==> src/rtl/pc_fetch_unit_pkg.sv <==
// Shared CPU definitions: fetch FSM encoding, halt encoding and the NOP used to
// fill pipeline bubbles. Also imported by the branch unit and decoder.
package pc_fetch_unit_pkg;

    typedef enum logic [1:0] {
        FETCH_IDLE = 2'd0,
        FETCH_RUN  = 2'd1,
        FETCH_HALT = 2'd2
    } fetch_state_e;

    localparam logic [31:0] HALT_WORD_DEFAULT = 32'hFFFF_FFFF;
    localparam logic [31:0] NOP_INSTR         = 32'h0000_0000;

endpackage

==> src/rtl/pc_fetch_unit_if_id_reg.sv <==
// IF/ID pipeline register.
// Flush inserts a bubble, load captures a fetched instruction, otherwise it holds.
module if_id_reg
    import pc_fetch_unit_pkg::*;
(
    input  logic        clk,
    input  logic        rst,
    input  logic        i_load,
    input  logic        i_flush,
    input  logic [31:0] i_instr,
    input  logic [31:0] i_pc,
    output logic [31:0] o_instr,
    output logic [31:0] o_pc,
    output logic        o_valid
);

    logic [31:0] instr_q, instr_d;
    logic [31:0] pc_q, pc_d;
    logic        valid_q, valid_d;

    always_comb begin
        instr_d = instr_q;
        pc_d    = pc_q;
        valid_d = valid_q;
        if (i_flush) begin
            instr_d = NOP_INSTR;
            pc_d    = 32'h0;
            valid_d = 1'b0;
        end else if (i_load) begin
            instr_d = i_instr;
            pc_d    = i_pc;
            valid_d = 1'b1;
        end
    end

    always_ff @(posedge clk) begin
        if (!rst) begin
            instr_q <= NOP_INSTR;
            pc_q    <= 32'h0;
            valid_q <= 1'b0;
        end else begin
            instr_q <= instr_d;
            pc_q    <= pc_d;
            valid_q <= valid_d;
        end
    end

    assign o_instr = instr_q;
    assign o_pc    = pc_q;
    assign o_valid = valid_q;

endmodule

==> src/rtl/pc_fetch_unit.sv <==
// Instruction fetch stage: PC register, IDLE/RUN/HALT control, advance counter,
// and the IF/ID register fed from combinational instruction memory.
module pc_fetch_unit
    import pc_fetch_unit_pkg::*;
#(
    parameter logic [31:0] RESET_PC  = 32'h0000_0000,
    parameter logic [31:0] HALT_WORD = HALT_WORD_DEFAULT
) (
    input  logic        clk,
    input  logic        rst,
    input  logic        i_enable,
    input  logic        i_stall,
    input  logic        i_taken,
    input  logic [31:0] i_target,
    input  logic [31:0] i_instr,
    output logic [31:0] o_imem_addr,
    output logic [31:0] o_instr,
    output logic [31:0] o_pc,
    output logic        o_valid,
    output logic        o_halted,
    output logic [31:0] o_cycles
);

    fetch_state_e state_q, state_d;
    logic [31:0]  pc_q, pc_d;
    logic [31:0]  cycles_q, cycles_d;
    logic [31:0]  pc_plus1;
    logic         advance;
    logic         ifid_load;
    logic         ifid_flush;

    assign pc_plus1 = pc_q + 32'd1;
    assign advance  = (state_q == FETCH_RUN) && i_enable && !i_stall;

    always_comb begin
        state_d    = state_q;
        pc_d       = pc_q;
        cycles_d   = cycles_q;
        ifid_load  = 1'b0;
        ifid_flush = 1'b0;
        case (state_q)
            FETCH_IDLE: begin
                if (i_enable) begin
                    state_d = FETCH_RUN;
                end
            end
            FETCH_RUN: begin
                if (advance) begin
                    cycles_d = cycles_q + 32'd1;
                    // A taken redirect wins over a halt word: that fetch was wrong-path.
                    if (i_taken) begin
                        pc_d       = i_target;
                        ifid_flush = 1'b1;
                    end else if (i_instr == HALT_WORD) begin
                        ifid_load = 1'b1;
                        state_d   = FETCH_HALT;
                    end else begin
                        pc_d      = pc_plus1;
                        ifid_load = 1'b1;
                    end
                end
            end
            FETCH_HALT: begin
                // Let the halt word drain out of IF/ID; nothing else moves.
                if (i_enable && !i_stall) begin
                    ifid_flush = 1'b1;
                end
            end
            default: begin
                state_d = FETCH_IDLE;
            end
        endcase
    end

    always_ff @(posedge clk) begin
        if (!rst) begin
            state_q  <= FETCH_IDLE;
            pc_q     <= RESET_PC;
            cycles_q <= 32'h0;
        end else begin
            state_q  <= state_d;
            pc_q     <= pc_d;
            cycles_q <= cycles_d;
        end
    end

    if_id_reg u_if_id_reg (
        .clk     (clk),
        .rst     (rst),
        .i_load  (ifid_load),
        .i_flush (ifid_flush),
        .i_instr (i_instr),
        .i_pc    (pc_plus1),
        .o_instr (o_instr),
        .o_pc    (o_pc),
        .o_valid (o_valid)
    );

    assign o_imem_addr = pc_q;
    assign o_halted    = (state_q == FETCH_HALT);
    assign o_cycles    = cycles_q;

endmodule

==> config.mk <==
export PLATFORM = asap7
export DESIGN_NAME = pc_fetch_unit
export DESIGN_NICKNAME = d
export VERILOG_FILES = /design/src/rtl/pc_fetch_unit_pkg.sv /design/src/rtl/pc_fetch_unit_if_id_reg.sv /design/src/rtl/pc_fetch_unit.sv
export SDC_FILE = /design/constraint.sdc
export NUM_CORES = 1
export LEC_CHECK = 0
export BUFFER_PORTS_ARGS = -buffer_cell BUFx4_ASAP7_75t_R
export CAP_MARGIN = 20
export CORE_MARGIN = 3
export CORE_UTILIZATION = 40
export CORNER = BC
export CTS_CLUSTER_SIZE = 10
export DETAILED_ROUTE_END_ITERATION = 10
export HOLD_SLACK_MARGIN = 12.0
export PLACE_DENSITY = 0.66
export SLEW_MARGIN = 20
export SYNTH_ARGS = -nofsm -noshare
export SYNTH_HDL_FRONTEND = slang
export SYNTH_SLANG_ARGS = --single-unit
==> constraint.sdc <==
# times in ps, capacitances in fF
create_clock -name clk -period 375 [get_ports clk]
set_input_delay 112.5 -clock clk [delete_from_list [all_inputs] [get_ports clk]]
set_output_delay 112.5 -clock clk [all_outputs]
set_load 5 [all_outputs]
Word-level counts from Yosys, hierarchy flattened
Index checks and enable logic that the tools add are counted.

Logic and storage cells: 41. Register bits: 131.

Add/subtract/negate cells: 2. Bitwise operators: 2. Mux-type cells: 14. Equality and inequality tests: 8. Reductions and logical operators: 9.

Operator list (count): adder 32 x 1 -> 32 bit, second input constant (2); 2-to-1 mux 32 bit (2); == test 32 bit, second input constant (1); 2-to-1 mux 2 bit (4); inequality test 2 bit, second input constant (4); 2-to-1 mux 1 bit (6); case mux 2 bit (3 select lines) (1); AND reduction 5 bit (1); logical AND 1 bit (3); AND reduction 3 bit (1); == test 2 x 1 -> 1 bit, second input constant (1); == test 2 bit, second input constant (1); zero test 2 bit (1); inequality test 2 x 1 -> 1 bit, second input constant (1); NOT 1 bit (2); case mux 1 bit (2 select lines) (1); AND reduction 2 bit (1); OR reduction 2 bit (1); zero test 1 bit (1).

Logic depth before layout (Yosys ltp)
Gate-level depths: netlist of the first run.

Depth in word-level cells: 6. Depth in mapped cells: 8. Depth with buffers taken out: 6.

Hierarchy
A second synthesis of the first run with hierarchy kept.

Cell total of the unflattened synthesis: 864. Area total of the unflattened synthesis: 104.043 µm².

Modules (own cells, without submodules): pc_fetch_unit (area an instance 60.492 µm², times used 1, cells an instance 512); if_id_reg (area an instance 43.550 µm², times used 1, cells an instance 352).

Least setup slack after synthesis of the first run
No wires, ideal clock.

Kind: input port to flip-flop. From: input port i_enable. To: register cycles_q[31] (netlist: o_cycles[31]). Slack: 67.6 ps. Arrival: 292.2 ps. Buffers on the path: 2. Stages: 8. Setup time: 15.2 ps. Required time: 359.8 ps. Cells stage by stage: INVx1 -> OR5x2 -> OR5x1 -> BUFx6f -> OR3x2 -> BUFx6f -> OAI21x1 -> AND3x2.

Cells in the longest elaborated chain, start to end: 3.

Ends and longest elaborated chain: from (decl) (line pc_fetch_unit.sv:11) `input logic i_enable,`; logical AND 1 bit (2 in series) (line pc_fetch_unit.sv:33) `assign advance = (state_q == FETCH_RUN) && i_enable && !i_stall;`; AND reduction 2 bit (no source line); to (signal assigned) (line pc_fetch_unit.sv:83) `cycles_q <= cycles_d;`; to (decl) (line pc_fetch_unit.sv:26) `logic [31:0] cycles_q, cycles_d;`.

Every way passes these cells. A chain may end at the register's enable or synchronous reset.

Final worst setup path of the first run
From: input port i_enable. To: register cycles_q[23] (netlist: o_cycles[23]).

The elaborated chain is that of the path after synthesis.

==> reports/metrics.yaml, run 1 <==
cts:
  clock_path_buffers: 2
  numCtsBuffers: 17
  ctsResizeCount: 0
  postCtsSetupBuffers: 0
  clk_pin_slew_ps: 11
  cts_root_buf: "BUFx4"
  cts_hold_buf: 0
  clk_latency_ps: 62
  tritoncts: "built"
  cts.sink_count: 131
  cts_htree_levels: 4
timing:
  tightest_slew_ps: 182.9
  finalHoldViolCount: 0
  fmax_mhz: 3622
  post-route-period-util: 0.7363
  finalSetupTns_ps: 0
  finClkSkew_ps: 4.271
  slew_headroom: 0.4285
  post-route-min-period_ps: 276.1
  final-max-slew-violation-count: 0
  finalSetupViolCount: 0
  rsz0062_at_grt: "false"
yosys:
  ys_async_sr_fraction: 0
  syn_area_per_cell_sq_um: 0.1258
  synthFlopType: "DFFHQNx1"
  ys_ff_latch: 131
  yosys.cell_types.count: 34
  synthCells: 777
  yosysTopAreaCell: "DFFHQNx1"
  synth_nets: 846
  synth.top_cell.area_share: 0.3908
  yosys-top-cells-area: "DFFHQNx1, OA211x2, OR3x1, INVx1, XNOR2x2"
  ys_warn_count: 1
  ys_seq_area_frac: 0.3908
  synth.cell_area_sq_um: 97.76
drt:
  antenna_left: 0
  finalWirelength_microns: 2737
  via_per_inst: 6.979
  wl_per_cell_microns: 2.527
  drt-initial-drc-count: 161
  via_count: 7558
  drc: 0
  firstDrtPassIters: 4
global_route:
  top_usage_layer: "M2"
  m3_usage: 0.1281
  grt_use_total: 0.06987
  grt_max_degree: 70
  grtUsagem4: 0.04830
  grt_pass1_vias: 7175
  grt_pass1_wl_microns: 4068
  grt_remaining_overflow: 0
  m2_usage: 0.1304
placed_design:
  port_buffers: 198
  gp_routability_congestion: 0.5441
  detailed_place_hpwl_microns: 2138
  place_area_sq_um: 118.9
setup_path:
  crit_arrival_ps: 325
  slowest_stage: "OR5x1"
  critPathRequiredTime_ps: 424
  reg2reg_to: "u_if_id_reg.o_pc[27]$_SDFFE_PP0P_"
  crit_chain: "BUFx4 > INVx1 > OR5x2 > OR5x1 > OR3x1 > XNOR2x2 > AND2x2"
  r2r_start: "o_imem_addr[0]$_SDFFE_PN0P_"
  path_class: "input pin to flip-flop"
  rr_worst_depth: 6
  worstPathMaxFanout: 11
  critPathMaxStageDelay_ps: 57
  reg2reg_slack_ps: 100
  crit_family: "simple AND/OR/NAND/NOR gates"
  worstSetupEndpointType: "flip-flop"
  startpoint_type: "input pin"
  cp_num_buf_inv: 2
power:
  p_leak_nw: 84.91
  vdd_drop_max_mv: 3.415
  pwr_density_cell_mw_per_mm2: 10670
final_layout:
  syn_to_final_growth_pct: 27.22
  nets: 1026
  drive_gt1_frac: 0.4448
  diodes: 0
  stdcell_area_sq_um: 124.4
run_status:
  status: "complete, no violations"
min_path:
  hold_path_end: "state_q[0]$_SDFFE_PN0P_"
  hold_path_class: "flip-flop to flip-flop"
  min_from: "state_q[1]$_SDFFE_PN0P_"
  whs_path_depth: 1
floorplan:
  die_x_microns: 21.63
  core_sq_um: 240.2
  dieHeight_microns: 21.63
  start_util: 0.4070
  io_pins: 199
  rows: 57
  die_area_sq_um: 468.0
job:
  timing.max_cap.violations: 0
where the power goes:
group / switching [mW] / leakage [nW] / total, mW / internal (mW)
registers: 0.0113 / 21.5 / 0.560 / 0.549
logic: 0.0824 / 58.3 / 0.162 / 0.0795
clock network: 0.221 / 5.12 / 0.605 / 0.384
total: 0.315 / 84.9 / 1.33 / 1.01
layout by cell type, fill, tap and decap left out, drive strengths merged, types with 15 or more instances in the layout:
cell type,count
BUF,237
XNOR2,31
AND2,33
NOR2,15
OR3,74
DFFHQN,131
OAI21,24
OR2,26
NAND2,22
AND3,27
AO21,35
OA21,36
INV,141
OA211,54
AOI221,17
OR4,16
area by class of cell:
| type | count | area [sq um] |
|---|---|---|
| clock buffer | 26 | 5.118 |
| clock inverter | 5 | 0.3937 |
| fill | 1294 | 115.8 |
| inverter | 136 | 5.949 |
| multi-input combinational | 460 | 49.81 |
| sequential | 131 | 38.20 |
| tap | 114 | 3.324 |
| timing repair buffer | 211 | 21.58 |
worst register-to-register path, stage by stage (launching register included):
cell and delay [ps]:
DFFHQNx1 52, OR5x1 39, OR3x1 34, OR3x1 57, NOR2x1 39, XNOR2x2 31
AOI221x1 11
registers in the layout, indices dropped and copies added (netlist names):
register             flops
o_imem_addr             32
u_if_id_reg.o_valid      1
o_cycles                32
state_q                  2
u_if_id_reg.o_pc        32
u_if_id_reg.o_instr     32
logic make-up after synthesis:
kind of cell,after synthesis,share of synthesized area
AOI/OAI and AO/OA,193,0.2356
xor gates and xnor gates,32,0.05295
buffers and inverters,186,0.09993
DFF,131,0.3908
and+or+nand+nor,235,0.2207
worst max-delay path by stage:
stage	slack, ps	cells after the start	startpoint	end
detailed placement	35	7	i_enable	o_cycles[23]$_SDFFE_PN0P_
global route	90	6	o_imem_addr[0]$_SDFFE_PN0P_	u_if_id_reg.o_pc[27]$_SDFFE_PP0P_
finish	99	7	i_enable	o_cycles[23]$_SDFFE_PN0P_
floorplan	68	8	i_enable	o_cycles[31]$_SDFFE_PN0P_
global placement	37	7	i_enable	o_cycles[23]$_SDFFE_PN0P_
CTS	96	2	o_imem_addr[18]$_SDFFE_PN0P_	o_imem_addr[18]
layer usage:
layer,share of wire,wire [microns]
M6,0,0
M5,0.092,252
M2,0.34,924
M7,0,0
M4,0.14,375
M3,0.43,1184
metrics by stage:
| stage | setup slack (ps) | hold WS [ps] | utilization | std cells | power, mW |
|---|---|---|---|---|---|
| after global routing | 90.30 | 38.83 | 0.5178 | 1083 | 1.359 |
| after CTS | 95.73 | 37.58 | 0.5178 | 1083 | 1.336 |
| after global placement | 36.99 | 39.71 | 0.4949 | 1052 | 0.7394 |
| final | 98.87 | 37.44 | 0.5178 | 1083 | 1.327 |
| after floorplan | 67.58 | 38.41 | - | 777 | 0.6760 |
| after detailed placement | 34.87 | 40.02 | 0.4949 | 1052 | 0.7394 |
cells in the mapped netlist, types with 2 or more instances:
cell      count
INVx1       136
DFFHQNx1    131
OR3x1        71
OA211x2      54
BUFx2        46
OA21x2       36
AO21x1       35
AND2x2       33
XNOR2x2      28
OAI21x1      24
OR2x2        24
AND3x1       22
NAND2x1      22
AOI221x1     17
OR4x1        16
NOR2x1       15
AO32x1       10
AND4x1        8
AOI211x1      8
AOI21x1       7
AND5x1        6
OR5x1         6
AND3x2        5
XNOR2x1       3
BUFx3         2
BUFx6f        2
OR2x4         2
OR3x2         2
Power figures use the tool's default switching activity.
==> inputs of run 2 (changes only) <==
PLACE_DENSITY = 0.69   (was 0.66)
clock period = 254 ps   (was 375 ps; I/O delays follow)
==> reports/metrics.yaml, run 2 (synthesis results as in run 1) <==
global_route:
  grt_pass1_wl_microns: 4096
  grt_pass1_vias: 7328
  grt_remaining_overflow: 0
  grt_use_total: 0.07010
  grt_max_degree: 51
floorplan:
  start_util: 0.4070
  die_x_microns: 21.63
  rows: 57
  core_sq_um: 240.2
  die_area_sq_um: 468.0
  io_pins: 199
  dieHeight_microns: 21.63
drt:
  antenna_left: 0
  wl_per_cell_microns: 2.454
  via_per_inst: 6.846
  dr_wl_m3_microns: 1187
  firstDrtPassIters: 4
  via_count: 7757
  finalWirelength_microns: 2780
  drt-initial-drc-count: 209
  wl_m4_microns: 353
  drc: 0
  m2_length_microns: 980
timing:
  finalSetupViolCount: 0
  holdWs_ps: 37.03
  post-route-min-period_ps: 237.4
  fmax_mhz: 4212
  post-route-period-util: 0.9346
  finClkSkew_ps: 5.890
  rsz0062_at_grt: "false"
  final-max-slew-violation-count: 0
  tightest_slew_ps: 86.23
  finalHoldViolCount: 0
  slew_headroom: 0.7305
placed_design:
  detailed_place_hpwl_microns: 2226
  port_buffers: 198
  gp_routability_congestion: 0.5425
cts:
  cts_hold_buf: 0
  clock_path_buffers: 2
  ctsResizeCount: 0
  cts_root_buf: "BUFx4"
  tritoncts: "built"
  clk_pin_slew_ps: 11
  postCtsSetupBuffers: 0
  cts_htree_levels: 4
  clk_latency_ps: 63
  cts.sink_count: 131
  numCtsBuffers: 17
setup_path:
  critPathRequiredTime_ps: 178
  worstPathMaxFanout: 7
  worstSetupEndpointType: "output pin"
  path_class: "flip-flop to output pin"
  startpoint_type: "flip-flop"
  crit_arrival_ps: 161
final_layout:
  diodes: 0
  nets: 1077
  final_cell_mix: "BUFx4, INVx1, DFFHQNx1"
  fillers: 1235
  final_common_cell: "BUFx4"
  syn_to_final_growth_pct: 33.78
  drive_gt1_frac: 0.4740
run_status:
  status: "complete, no violations"
power:
  vdd_drop_max_mv: 6.923
  pwr_density_cell_mw_per_mm2: 16490
  total_power_mw: 2.156
  p_leak_nw: 93.66
job:
  timing.max_cap.violations: 0
min_path:
  hold_path_class: "flip-flop to flip-flop"
-- run 2: changes by cell type in the layout (fill, tap and decap cells not counted), sizes merged --
cell	change
INV	-4
BUF	+54
-- run 2: worst max-delay path, stage by stage (launching register included) --
cell and delay, ps:
DFFHQNx1 53, INVx1 19, BUFx4 26
-- run 2: path summary, 6_finish.rpt --
check	from	to	slack (ps)	depth (start not counted)
max	o_imem_addr[22]$_SDFFE_PN0P_	o_imem_addr[22]	17	2
min	state_q[1]$_SDFFE_PN0P_	state_q[0]$_SDFFE_PN0P_	37	1
max reg2reg	o_imem_addr[4]$_SDFFE_PN0P_	o_imem_addr[23]$_SDFFE_PN0P_	19	7
min reg2reg	state_q[1]$_SDFFE_PN0P_	state_q[0]$_SDFFE_PN0P_	37	1
-- run 2: final cells by class --
type | instances | area, sq um | share of cell area
clock inverter | 1 | 0.07290 | 0.0005574
tap | 114 | 3.324 | 0.02542
timing repair buffer | 262 | 26.62 | 0.2036
clock buffer | 29 | 6.678 | 0.05106
inverter | 136 | 6.080 | 0.04649
sequential | 131 | 38.20 | 0.2921
multi-input combinational | 460 | 49.81 | 0.3808
-- run 2: where the power goes --
group / total, mW / leakage [nW] / internal (mW) / switching, mW
combinational: 0.259 / 65.6 / 0.130 / 0.129
clock: 1.07 / 6.53 / 0.747 / 0.328
sequential: 0.823 / 21.5 / 0.810 / 0.0128
total: 2.16 / 93.7 / 1.69 / 0.470
-- run 2: metal layers --
layer,GRT usage,part of all wire,up-vias
M5,0.03976,0.093,4
M3,0.1252,0.43,399
M1,-,-,3111
M2,0.1399,0.35,4105
M7,0,0,-
M4,0.04213,0.13,138
M6,0,0,0
-- run 2: per-stage QoR --
| step | setup slack [ps] | setup TNS (ps) | std cells | instance area, sq um | utilization |
|---|---|---|---|---|---|
| 2_1_floorplan | -12.90 | -80.14 | 777 | 97.90 | - |
| 6_report | 16.61 | 0 | 1133 | 130.8 | 0.5445 |
| 3_3_place_gp | -23.92 | -683.0 | 1103 | 124.0 | 0.5164 |
| 3_5_place_dp | -24.60 | -760.4 | 1103 | 124.0 | 0.5164 |
| 4_1_cts | 13.98 | 0 | 1133 | 130.8 | 0.5445 |
| 5_1_grt | 8.831 | 0 | 1133 | 130.8 | 0.5445 |
==> inputs of run 3 (changes only) <==
REMOVE_ABC_BUFFERS = 1   (was unset)
==> reports/metrics.yaml, run 3 (synthesis results as in run 1) <==
run_status:
  status: "complete, no violations"
floorplan:
  start_util: 0.4070
  rows: 57
  core_sq_um: 240.2
  io_pins: 199
  die_area_sq_um: 468.0
  die_x_microns: 21.63
  dieHeight_microns: 21.63
global_route:
  grt_pass1_wl_microns: 4160
  grt_remaining_overflow: 0
  grt_use_total: 0.07164
  grt_max_degree: 36
  grt_pass1_vias: 7321
drt:
  drt-initial-drc-count: 133
  dr.max_layer_used: "M5"
  wl_m4_microns: 429
  via_count: 7977
  firstDrtPassIters: 4
  finalWirelength_microns: 2841
  via_per_inst: 7.028
  dr_wl_m3_microns: 1158
  drc: 0
  m2_length_microns: 1025
  wl_per_cell_microns: 2.503
  antenna_left: 0
timing:
  post-route-period-util: 0.9571
  rsz0062_at_grt: "false"
  final-max-slew-violation-count: 0
  post-route-min-period_ps: 243.1
  holdWs_ps: 38.63
  finClkSkew_ps: 5.009
  finalSetupViolCount: 0
  slew_headroom: 0.7015
  finalHoldViolCount: 0
  finalSetupTns_ps: 0
  tightest_slew_ps: 95.52
  fmax_mhz: 4113
placed_design:
  detailed_place_hpwl_microns: 2269
  gp_routability_congestion: 0.5520
  port_buffers: 198
  dpl.cell_count: 1103
setup_path:
  startpoint_type: "flip-flop"
  worstPathMaxFanout: 7
  critPathRequiredTime_ps: 304
  worstSetupEndpointType: "flip-flop"
  crit_arrival_ps: 293
  path_class: "flip-flop to flip-flop"
final_layout:
  final_cell_mix: "BUFx4, INVx1, DFFHQNx1"
  nets: 1077
  syn_to_final_growth_pct: 33.00
  post-route-util: 0.5414
  diodes: 0
  fin_cells: 1135
  final_common_cell: "BUFx4"
  drive_gt1_frac: 0.4731
  fillers: 1269
cts:
  cts.sink_count: 131
  clk_latency_ps: 63
  ctsResizeCount: 0
  clock_path_buffers: 2
  cts_root_buf: "BUFx4"
  numCtsBuffers: 17
  cts_htree_levels: 4
  postCtsSetupBuffers: 0
  clk_pin_slew_ps: 14
  cts_hold_buf: 0
  tritoncts: "built"
min_path:
  hold_path_class: "flip-flop to flip-flop"
job:
  timing.max_cap.violations: 0
power:
  pwr_density_cell_mw_per_mm2: 15700
  total_power_mw: 2.041
  p_leak_nw: 92.15
  vdd_drop_max_mv: 5.087
-- run 3: power by group --
| group | internal, mW | switching [mW] | leakage (nW) | total [mW] |
|---|---|---|---|---|
| Sequential | 0.809 | 0.0130 | 21.5 | 0.822 |
| Combinational | 0.131 | 0.130 | 65.0 | 0.261 |
| Clock | 0.567 | 0.392 | 5.63 | 0.959 |
-- run 3: area by class of cell --
class,count,area (sq um),share of cell area
Multi-Input combinational cell,460,49.81,0.3830
Sequential cell,131,38.20,0.2938
Timing Repair Buffer,262,26.56,0.2043
Inverter,136,5.949,0.04575
Clock buffer,20,4.680,0.03599
Tap cell,114,3.324,0.02557
Clock inverter,12,1.502,0.01155
-- run 3: worst max-delay path, cell delays in order, from the launching register on --
cell      delay [ps]
DFFHQNx1          39
OR4x1             38
OR3x1             32
OR3x1             39
BUFx6f            21
NOR2x1            18
XNOR2x2           29
AOI221x1          11
-- run 3: final timing paths --
path | start | to | slack, ps | cells past startpoint
min | state_q[1]$_SDFFE_PN0P_ | state_q[0]$_SDFFE_PN0P_ | 39 | 1
min reg2reg | state_q[1]$_SDFFE_PN0P_ | state_q[0]$_SDFFE_PN0P_ | 39 | 1
max | o_imem_addr[14]$_SDFFE_PN0P_ | u_if_id_reg.o_pc[27]$_SDFFE_PP0P_ | 11 | 7
max reg2reg | o_imem_addr[14]$_SDFFE_PN0P_ | u_if_id_reg.o_pc[27]$_SDFFE_PP0P_ | 11 | 7
-- run 3: per-layer routing --
| metal | vias up | GRT usage |
|---|---|---|
| M2 | 4232 | 0.1464 |
| M4 | 129 | 0.04922 |
| M6 | 0 | 0 |
| M5 | 0 | 0.03661 |
| M3 | 503 | 0.1233 |
| M1 | 3113 | - |
| M7 | - | 0 |
-- run 3: per-stage QoR --
| step | setup WS [ps] | cell area, sq um |
|---|---|---|
| floorplan | -203.5 | 93.94 |
| global placement | -19.94 | 123.8 |
| detailed placement | -22.32 | 123.8 |
| CTS | 12.21 | 130.0 |
| global route | 2.970 | 130.0 |
| finish | 10.89 | 130.0 |
